## config.mk

```make
export PLATFORM = asap7
export DESIGN_NAME = mem_access_ctrl
export DESIGN_NICKNAME = d
export VERILOG_FILES = /design/src/rtl/lc3b_types.sv /design/src/rtl/byte_lane_unit.sv /design/src/rtl/mem_access_ctrl.sv
export SDC_FILE = /design/constraint.sdc
export NUM_CORES = 1
export LEC_CHECK = 0
export BUFFER_PORTS_ARGS = -buffer_cell BUFx2_ASAP7_75t_R
export CAP_MARGIN = 20
export CORE_MARGIN = 1
export CORE_UTILIZATION = 48
export CORNER = BC
export CTS_CLUSTER_DIAMETER = 5
export DETAILED_ROUTE_END_ITERATION = 10
export PLACE_DENSITY_LB_ADDON = 0.2
export SLEW_MARGIN = 20
export SYNTH_ARGS = -nofsm -noshare
export SYNTH_HDL_FRONTEND = slang
export SYNTH_HIERARCHICAL = 1
export SYNTH_MINIMUM_KEEP_SIZE = 0
export SYNTH_SLANG_ARGS = --single-unit
```

## constraint.sdc

```tcl
# times in ps, capacitances in fF
create_clock -name clk -period 210 [get_ports clk]
set_clock_uncertainty 5 [all_clocks]
set_input_delay 42 -clock clk [delete_from_list [all_inputs] [get_ports clk]]
set_output_delay 42 -clock clk [all_outputs]
set_load 5 [all_outputs]
```

## src/rtl/lc3b_types.sv

```systemverilog
// lc3b_types -- shared LC-3b types for the memory access path.
//   lc3b_opcode     : 4-bit LC-3b opcode encoding
//   lc3b_ipacket    : decoded control packet handed to the MEM stage
//   lc3b_memstate_t : state encoding of the memory access FSM
package lc3b_types;

   typedef enum logic [3:0] {
      op_br   = 4'b0000,
      op_add  = 4'b0001,
      op_ldb  = 4'b0010,
      op_stb  = 4'b0011,
      op_jsr  = 4'b0100,
      op_and  = 4'b0101,
      op_ldr  = 4'b0110,
      op_str  = 4'b0111,
      op_rti  = 4'b1000,
      op_not  = 4'b1001,
      op_ldi  = 4'b1010,
      op_sti  = 4'b1011,
      op_jmp  = 4'b1100,
      op_shf  = 4'b1101,
      op_lea  = 4'b1110,
      op_trap = 4'b1111
   } lc3b_opcode;

   typedef struct packed {
      lc3b_opcode opcode;
      logic       mem_read;
      logic       mem_write;
      logic       byte_op;
   } lc3b_ipacket;

   typedef enum logic [1:0] {
      IDLE = 2'd0,
      REQ1 = 2'd1,
      REQ2 = 2'd2,
      DONE = 2'd3
   } lc3b_memstate_t;

   // Only STR/STB write on the first access; STI's first access reads the pointer.
   function automatic logic first_access_is_write(input lc3b_opcode op);
      return (op == op_str) || (op == op_stb);
   endfunction

   function automatic logic is_indirect(input lc3b_opcode op);
      return (op == op_ldi) || (op == op_sti);
   endfunction

endpackage

```

## src/rtl/byte_lane_unit.sv

```systemverilog
// byte_lane_unit -- combinational byte-lane steering for the memory port.
//   i_byte_op     : access is a byte access (LDB/STB)
//   i_addr_lsb    : address bit 0, selects the byte lane
//   i_wdata       : store source data
//   i_rdata       : raw memory read data
//   o_byte_enable : lane enables (11 word, 01 low byte, 10 high byte)
//   o_wdata       : store data, low byte replicated on byte stores
//   o_load_data   : load result, selected byte sign-extended on byte loads
module byte_lane_unit (
   input  logic        i_byte_op,
   input  logic        i_addr_lsb,
   input  logic [15:0] i_wdata,
   input  logic [15:0] i_rdata,
   output logic [1:0]  o_byte_enable,
   output logic [15:0] o_wdata,
   output logic [15:0] o_load_data
);

   logic [7:0] w_lane;

   always_comb begin
      w_lane = i_addr_lsb ? i_rdata[15:8] : i_rdata[7:0];
      if (i_byte_op) begin
         o_byte_enable = i_addr_lsb ? 2'b10 : 2'b01;
         // Replicate so the byte lands correctly whichever lane is enabled.
         o_wdata       = {i_wdata[7:0], i_wdata[7:0]};
         o_load_data   = {{8{w_lane[7]}}, w_lane};
      end else begin
         o_byte_enable = 2'b11;
         o_wdata       = i_wdata;
         o_load_data   = i_rdata;
      end
   end

endmodule

```

## src/rtl/mem_access_ctrl.sv

```systemverilog
// mem_access_ctrl -- MEM-stage controller for LC-3b loads/stores, including
// the two-access indirect forms LDI/STI.
//   clk, reset        : clock, synchronous active-high reset
//   valid_in, ipacket : decoded op presented this cycle
//   addr_in, wdata_in : effective address and store data
//   mem_*             : memory port (request, byte enables, response)
//   stall             : freeze upstream while an access is in flight
//   rdata_out         : most recent load result (held between loads)
//   done              : one-cycle completion strobe
//   misalign          : misaligned word access flagged together with done
// Optional feature: define MISALIGN_CHECK_EN to reject misaligned word
// accesses (no request, straight to DONE with misalign). Without it, bit 0
// of word addresses is forced to 0 and misalign is tied low.
module mem_access_ctrl
   import lc3b_types::*;
(
   input  logic        clk,
   input  logic        reset,
   input  logic        valid_in,
   input  lc3b_ipacket ipacket,
   input  logic [15:0] addr_in,
   input  logic [15:0] wdata_in,
   output logic [15:0] mem_address,
   output logic [15:0] mem_wdata,
   output logic        mem_read,
   output logic        mem_write,
   output logic [1:0]  mem_byte_enable,
   input  logic [15:0] mem_rdata,
   input  logic        mem_resp,
   output logic        stall,
   output logic [15:0] rdata_out,
   output logic        done,
   output logic        misalign
);

   lc3b_memstate_t r_state;
   lc3b_opcode     r_opcode;
   logic [15:0]    r_addr;
   logic [15:0]    r_wdata;
   logic           r_byte;
   logic           r_mem_read;
   logic           r_mem_write;
   logic           r_done;
   logic [15:0]    r_rdata;

   logic           w_mem_op;
   logic           w_in_store;
   logic           w_indirect;
   logic           w_in_misalign;
   logic           w_ptr_misalign;
   logic [1:0]     w_be;
   logic [15:0]    w_wdata;
   logic [15:0]    w_load_data;

   assign w_mem_op   = valid_in & (ipacket.mem_read | ipacket.mem_write);
   assign w_in_store = first_access_is_write(ipacket.opcode);
   assign w_indirect = is_indirect(r_opcode);

`ifdef MISALIGN_CHECK_EN
   assign w_in_misalign  = ~ipacket.byte_op & addr_in[0];
   // The indirect pointer is always a word address.
   assign w_ptr_misalign = mem_rdata[0];
`else
   assign w_in_misalign  = 1'b0;
   assign w_ptr_misalign = 1'b0;
`endif

   byte_lane_unit u_lanes (
      .i_byte_op     (r_byte),
      .i_addr_lsb    (r_addr[0]),
      .i_wdata       (r_wdata),
      .i_rdata       (mem_rdata),
      .o_byte_enable (w_be),
      .o_wdata       (w_wdata),
      .o_load_data   (w_load_data)
   );

   always_ff @(posedge clk) begin
      if (reset) begin
         r_state     <= IDLE;
         r_opcode    <= op_br;
         r_addr      <= 16'h0000;
         r_wdata     <= 16'h0000;
         r_byte      <= 1'b0;
         r_mem_read  <= 1'b0;
         r_mem_write <= 1'b0;
         r_done      <= 1'b0;
         r_rdata     <= 16'h0000;
      end else begin
         case (r_state)
            IDLE: begin
               if (w_mem_op) begin
                  r_addr   <= addr_in;
                  r_wdata  <= wdata_in;
                  r_opcode <= ipacket.opcode;
                  r_byte   <= ipacket.byte_op;
                  if (w_in_misalign) begin
                     r_state <= DONE;
                     r_done  <= 1'b1;
                  end else begin
                     r_state     <= REQ1;
                     r_mem_read  <= ~w_in_store;
                     r_mem_write <= w_in_store;
                  end
               end
            end
            REQ1: begin
               if (mem_resp) begin
                  if (w_indirect) begin
                     // Reuse the address register for the pointer access.
                     r_addr <= mem_rdata;
                     r_byte <= 1'b0;
                     if (w_ptr_misalign) begin
                        r_state     <= DONE;
                        r_done      <= 1'b1;
                        r_mem_read  <= 1'b0;
                        r_mem_write <= 1'b0;
                     end else begin
                        r_state     <= REQ2;
                        r_mem_read  <= (r_opcode == op_ldi);
                        r_mem_write <= (r_opcode == op_sti);
                     end
                  end else begin
                     r_state     <= DONE;
                     r_done      <= 1'b1;
                     r_mem_read  <= 1'b0;
                     r_mem_write <= 1'b0;
                     if (r_mem_read) r_rdata <= w_load_data;
                  end
               end
            end
            REQ2: begin
               if (mem_resp) begin
                  r_state     <= DONE;
                  r_done      <= 1'b1;
                  r_mem_read  <= 1'b0;
                  r_mem_write <= 1'b0;
                  if (r_opcode == op_ldi) r_rdata <= w_load_data;
               end
            end
            DONE: begin
               r_state <= IDLE;
               r_done  <= 1'b0;
            end
            default: r_state <= IDLE;
         endcase
      end
   end

`ifdef MISALIGN_CHECK_EN
   logic r_misalign;
   logic w_to_done_mis;

   // High exactly in the DONE cycle entered through a misaligned access.
   assign w_to_done_mis = ((r_state == IDLE) & w_mem_op & w_in_misalign) |
                          ((r_state == REQ1) & mem_resp & w_indirect & w_ptr_misalign);

   always_ff @(posedge clk) begin
      if (reset) r_misalign <= 1'b0;
      else       r_misalign <= w_to_done_mis;
   end

   assign misalign = r_misalign;
`else
   assign misalign = 1'b0;
`endif

   assign mem_address     = r_byte ? r_addr : {r_addr[15:1], 1'b0};
   assign mem_wdata       = w_wdata;
   assign mem_read        = r_mem_read;
   assign mem_write       = r_mem_write;
   assign mem_byte_enable = (r_mem_read | r_mem_write) ? w_be : 2'b00;
   assign stall           = (r_state == REQ1) | (r_state == REQ2) |
                            ((r_state == IDLE) & w_mem_op);
   assign rdata_out       = r_rdata;
   assign done            = r_done;

endmodule

```

==> results.md, run 1 <==
- Outcome: finished, violations left
- Failing checks: setup timing
- Pwr dens: 21900 nW/um2
- Wire length per cell: 1.74 um
- Synthesized cell area: approximately 46 um2
- Setup WS post-layout: -8.55 ps
- Max-slew headroom: 0.731
- Post-route ant nets: 0
- Max-cap violations: 0
- Post-route cell area: around 57 um2
- CTS clk-pin slew, worst paths: between 20 and 30 ps
- RSZ-0062 raised after global routing: true
- First-iteration detailed-routing DRC count: 101
- RePlAce Congestion: 0.525
- Final Cycle Share: 1.04
- DR DRC count: 0
- H-tree levels: 3
- Cell with the most instances after synthesis: NAND2x1
- Final setup violation count: 9
- Reg power frac: 0.396
- Sequential fraction of the synthesis area: 0.366
- Clk Latency, worst-skew pair: 46 ps
- VDD IR-drop max: 0.00658 V
- Share of cells above drive strength 1: 0.501
- Post-layout power: between 1000 and 1500 uW
- Top delay family on crit path: buffers and inverters
- Final std cells w/o fill: ~570
- Hold Path Class: in2reg
- Pre-antenna DRT Iters: 4
- Syn nets: about 460
- Port Buffers: 112
- Arrival time worst endpoint: 172 ps
- Chip width: approximately 12 um
- HPWL after detailed placement: 722 um
- YS warnings: 33
- Min Tclk post-route: between 200 and 250 ps
- Syn Inst Count: 396
- Clock root cell: BUFx2
- Worst EP required: 163 ps
- Layout net count: ~550
- Pleak: ~0.037 uW
- Comb pwr share: 0.300
- FP Rows: 36
- Grt ovf: 0
- Number of global-route vias before repair: approximately 3.5k
- Vias: around 3.6k
- Switching share of power: 0.318
- TritonCTS clock tree: done
- Kind of critical path: reg2out
- Reg-to-reg slack, setup: 12 ps
- CP endpoint kind: output pin
- Cell taking the most area after synthesis: DFFHQNx1
- Synthesized area per cell: roughly 0.12 um2
- Starting density of the core: 0.486
- Diode count: 0
- Sw Pwr: around 400 uW
- Die height: ~12 um
- Clock power share: 0.304
- Post-placement cell count: around 540
- Pint: roughly 850 uW
- Crit-path slowest cell: DFFHQNx1
- CTS sink count: a little under 60
- Final Slew Violations: 0
- Slew @ Worst Pin: between 80 and 90 ps
- Commonest cells post-synth: NAND2x1 (61), DFFHQNx1 (58), INVx1 (58), OA211x2 (56), BUFx2 (39)
- Final hold viol count: 0
- Final Core Density: 0.602
- Cts bufs inserted: 9
- I/O pin count: roughly 110
- Final setup TNS: -59.5 ps
- Core footprint: between 90 and 100 um2
- Worst path cell trace: INVx2 -> BUFx6f -> AND2x4 -> AO21x1 -> BUFx3
- Synth unique cells: 27
- Crit-path max cell delay: around 45 ps
- Highest clock rate: between 4000 and 5000 MHz
- WL final: about 1000 um
- CP Buf/Inv Count: 3
- First-pass GRT wire length: ~1.6 mm
- Area of placed instances: approximately 54 um2
- Top-area cell type share of the netlist area: 0.366
- Main area contributors after synthesis: DFFHQNx1 (37%), OA211x2 (14%), NAND2x1 (12%)
- Ys async rst share: 0
- Vias per Instance: approximately 6.3
- Crit path max fanout: 6
- Critical Path Start Type: flip-flop
- Largest net degree at the start of global routing: 57
- Die area: between 100 and 150 um2
- #FFs+latches synth: between 50 and 60
- Layout overhead on the synthesized area: 23.8%
- Ys flop type: DFFHQNx1
- Overall routing resource usage: 0.0892
- CTS Buffer Depth: 2
[sequential cells by signal, summed over array words and instances, names as in the netlist]
name       count
r_opcode       4
r_state        2
r_byte         1
done           1
rdata_out     16
r_wdata       16
mem_write      1
r_addr        16
mem_read       1
[worst paths after layout]
path / start / to / depth (start not counted)
setup / recovery: r_byte / mem_wdata[10] / 5
hold / removal: wdata_in[5] / r_wdata[5] / 2
setup reg to reg: r_state[1] / r_addr[14] / 5
hold reg to reg: r_addr[10] / r_addr[10] / 2
[per-stage QoR]
| stage | hold slack [ps] | worst slack [ps] |
|---|---|---|
| global placement | 47.6 | 12.6 |
| floorplan | 31.7 | 18.1 |
| detailed placement | 47.8 | 10.5 |
| global route | 4.52 | -15.8 |
| CTS | 7.34 | -8.68 |
| finish | 8.15 | -8.55 |
[cell type report]
cell class	instances	area (um2)
Fill cell	558	37.8
Multi-Input combinational cell	224	22.2
Sequential cell	58	16.9
Timing Repair Buffer	137	11.1
Inverter	61	2.83
Tap cell	72	2.10
Clock buffer	12	1.65
Clock inverter	4	0.321
Tie cell	1	0.0437
[layer usage]
layer / wire length (um) / global-route usage / part of all wire / vias up
M3: 451 / 0.169 / 0.46 / 223
M1: - / - / - / 1474
M5: 56 / 0.0364 / 0.057 / 0
M4: 99 / 0.0375 / 0.10 / 66
M6: 0 / 0 / 0 / 0
M2: 384 / 0.196 / 0.39 / 1831
M7: 0 / 0 / 0 / -
[power groups by stage]
stage	registers [uW]	logic (uW)	clock network (uW)
2_1_floorplan	509	295	0
3_3_place_gp	512	354	0
3_5_place_dp	512	356	0
4_1_cts	496	377	383
5_1_grt	499	392	395
6_report	496	375	381
[what timing repair did]
item | 4_1_cts | 5_1_grt
setup buffers | 8 | 1
endpoints found under the setup margin | 11 | 11
hold buffers | 1 | 0
gates resized for setup | 25 | 3
hold endpoints to repair | 2 | 0
cloned | 2 | 0
[cells by family after synthesis]
kind of cell | Yosys count | share of synthesized area
simple gates | 114 | 0.219
buf+inv | 113 | 0.157
compound gates | 109 | 0.253
other cells | 1 | 0.000948
xor+xnor | 1 | 0.00347
flops | 58 | 0.366
[cells in the final DEF, fill, tap and decap left out, types with 5 or more instances in the layout]
cell	Yosys	final
BUFx2	39	112
NAND2x1	61	61
OA211x2	56	56
DFFHQNx1	58	57
AND3x1	26	26
AO21x1	34	34
AND2x2	12	7
AND2x4	0	5
BUFx3	4	24
INVx1	58	56
OA21x2	14	14
BUFx6f	8	10
No activity file was read; power rests on OpenSTA's default activity.
==> run 2, diff against run 1 <==
--- a/config.mk
+++ b/config.mk
@@ -7,8 +7,10 @@
 export LEC_CHECK = 0
 export BUFFER_PORTS_ARGS = -buffer_cell BUFx2_ASAP7_75t_R
 export CAP_MARGIN = 20
+export CELL_PAD_IN_SITES_DETAIL_PLACEMENT = 2
+export CELL_PAD_IN_SITES_GLOBAL_PLACEMENT = 2
 export CORE_MARGIN = 1
-export CORE_UTILIZATION = 48
+export CORE_UTILIZATION = 31
 export CORNER = BC
 export CTS_CLUSTER_DIAMETER = 5
 export DETAILED_ROUTE_END_ITERATION = 10
==> results.md, run 2 (synthesized netlist as in run 1, its figures left out) <==
- Outcome: finished, violations left (unchanged)
- Failing checks: setup timing (unchanged)
- Routed wl M4: 96 um (was 99 um)
- Worst EP required: 163 ps (about the same)
- Largest net degree at the start of global routing: 55 (was 57)
- Wire length per cell: 2.07 um (was 1.74 um)
- Overall routing resource usage: 0.0752 (was 0.0892)
- Area of placed instances: 54.3 um2 (was 53.7 um2)
- Min-delay src: wdata_in[8] (was wdata_in[5])
- Hold EP: r_wdata[8] (was r_wdata[5])
- Port Buffers: 112 (unchanged)
- Layout net count: 552 (was 551)
- Hold path cells: 2 (unchanged)
- Pleak: 0.0368 uW (was 0.0374 uW)
- RePlAce Congestion: 0.547 (was 0.525)
- Vias per Instance: 6.34 (was 6.32)
- CTS Buffer Depth: 2 (unchanged)
- VDD IR-drop max: 0.00309 V (was 0.00658 V)
- Highest clock rate: 4650 MHz (was 4580 MHz)
- Final Core Density: 0.396 (was 0.602)
- DR DRC count: 0 (unchanged)
- Diode count: 0 (unchanged)
- Vias: 3702 (was 3594)
- Slew @ Worst Pin: 52.8 ps (was 86.0 ps)
- Final Cycle Share: 1.02 (was 1.04)
- CTS clk-pin slew, worst paths: 14 ps (was 26 ps)
- Cts bufs inserted: 9 (unchanged)
- Layout overhead on the synthesized area: 23.8% (about the same)
- CTS sink count: 58 (unchanged)
- Clock root cell: BUFx4 (was BUFx2)
- Post-route cell area: 57.1 um2 (was 57.2 um2)
- Pwr dens: 20300 nW/um2 (was 21900 nW/um2)
- TritonCTS clock tree: done (unchanged)
- Starting density of the core: 0.320 (was 0.486)
- Kind of critical path: reg2out (unchanged)
- Setup WS post-layout: -4.86 ps (was -8.55 ps)
- GR peak layer: M2 (unchanged)
- Most frequent cells in the layout: BUFx2 (106), NAND2x1 (61), DFFHQNx1 (57) (was BUFx2 (112), NAND2x1 (61), DFFHQNx1 (57))
- Clk Latency, worst-skew pair: 45 ps (was 46 ps)
- WL M2: 503 um (was 384 um)
- Share of cells above drive strength 1: 0.500 (was 0.501)
- First-iteration detailed-routing DRC count: 56 (was 101)
- Most common cell after layout, fill and taps aside: BUFx2 (unchanged)
- Die height: 14.2 um (was 11.8 um)
- WL final: 1.21 mm (was 991 um)
- R2r startpoint: r_state[1] (unchanged)
- H-tree levels: 3 (unchanged)
- Grt ovf: 0 (unchanged)
- Min Tclk post-route: 215 ps (was 219 ps)
- Number of global-route vias before repair: 3786 (was 3540)
- Pre-antenna DRT Iters: 2 (was 4)
- GR Layer Usage M4: 0.0287 (was 0.0375)
- Critical Path Start Type: flip-flop (unchanged)
- Core footprint: 144 um2 (was 95.0 um2)
- Max-slew headroom: 0.835 (was 0.731)
- Crit path max fanout: 6 (unchanged)
- Post-route ant nets: 0 (unchanged)
- Final setup violation count: 9 (unchanged)
- M2 Track Usage GR: 0.165 (was 0.196)
- I/O pin count: 114 (unchanged)
- Reg-to-reg slack, setup: 13 ps (was 12 ps)
- HPWL after detailed placement: 892 um (was 722 um)
- M3 usage: 0.143 (was 0.169)
- Arrival time worst endpoint: 168 ps (was 172 ps)
- FP Rows: 44 (was 36)
- RSZ-0062 raised after global routing: true (unchanged)
- FF-to-FF End: rdata_out[8] (was r_addr[14])
- CP endpoint kind: output pin (unchanged)
- Chip width: 14.2 um (was 11.8 um)
- Final hold viol count: 0 (unchanged)
- M3 Wirelength: 550 um (was 451 um)
- First-pass GRT wire length: 1.86 mm (was 1.59 mm)
- R2r worst-path depth: 6 (was 5)
- Max-cap violations: 0 (unchanged)
- Final Slew Violations: 0 (unchanged)
- Die area: 202 um2 (was 139 um2)
- Hold Path Class: in2reg (unchanged)
## run 2: cell types whose count changed in the layout (fill, tap and decap cells not counted), moves of 2 or more
cell / delta
BUFx24: -2
BUFx2: -6
BUFx4: +10
BUFx6f: -2
INVx3: -3
## run 2: worst max-delay path by stage
stage | startpoint | endpoint
after floorplan | r_state[1] | rdata_out[10]
after global placement | mem_resp | rdata_out[11]
after detailed placement | mem_resp | r_addr[1]
after CTS | r_byte | mem_wdata[13]
after global routing | r_byte | mem_wdata[13]
final | r_byte | mem_wdata[13]
## run 2: worst max-delay path, cell delays in order (launching register included)
cell,delay (ps)
DFFHQNx1,42
INVx2,14
BUFx6f,19
AND2x4,14
AO21x1,16
BUFx3,17
## run 2: what timing repair did
action | CTS | global route
endpoints found under the hold margin | 1 | 0
setup buffers | 8 | 0
resized for setup | 27 | 3
setup endpoints to repair | 11 | 11
hold buffers | 1 | 0
gates cloned | 2 | 0
## run 2: layout make-up
type                    instances  area (um2)
clock buffers                  14        1.33
well taps                      88        2.57
repair buffers                138        11.3
tie cells                       1      0.0437
flip-flops and latches         58        16.9
inverters                      61        2.83
multi-input cells             224        22.2
fillers                       959        87.2
## run 2: routing by layer
metal / vias up / part of all wire
M5: 0 / 0.046
M3: 186 / 0.46
M2: 1980 / 0.42
M4: 62 / 0.080
M7: - / 0
M6: 0 / 0
M1: 1474 / -
## run 2: per-stage QoR
stage          total power (uW)  setup TNS, ps  hold WS, ps  std cells  setup slack (ps)
2_1_floorplan               805              0         31.7        396              18.1
3_3_place_gp                874              0         48.6        561              9.21
3_5_place_dp                877              0         49.0        561              5.61
4_1_cts                    1180          -48.8         9.30        586             -6.43
5_1_grt                    1200           -103         7.80        584             -12.0
6_report                   1160          -34.3         11.2        584             -4.86
## run 2: power by group
part	leakage (uW)	internal, uW	switching [uW]
Sequential	0.00947	471	28.1
Combinational	0.0264	183	199
Clock	0.000946	137	144
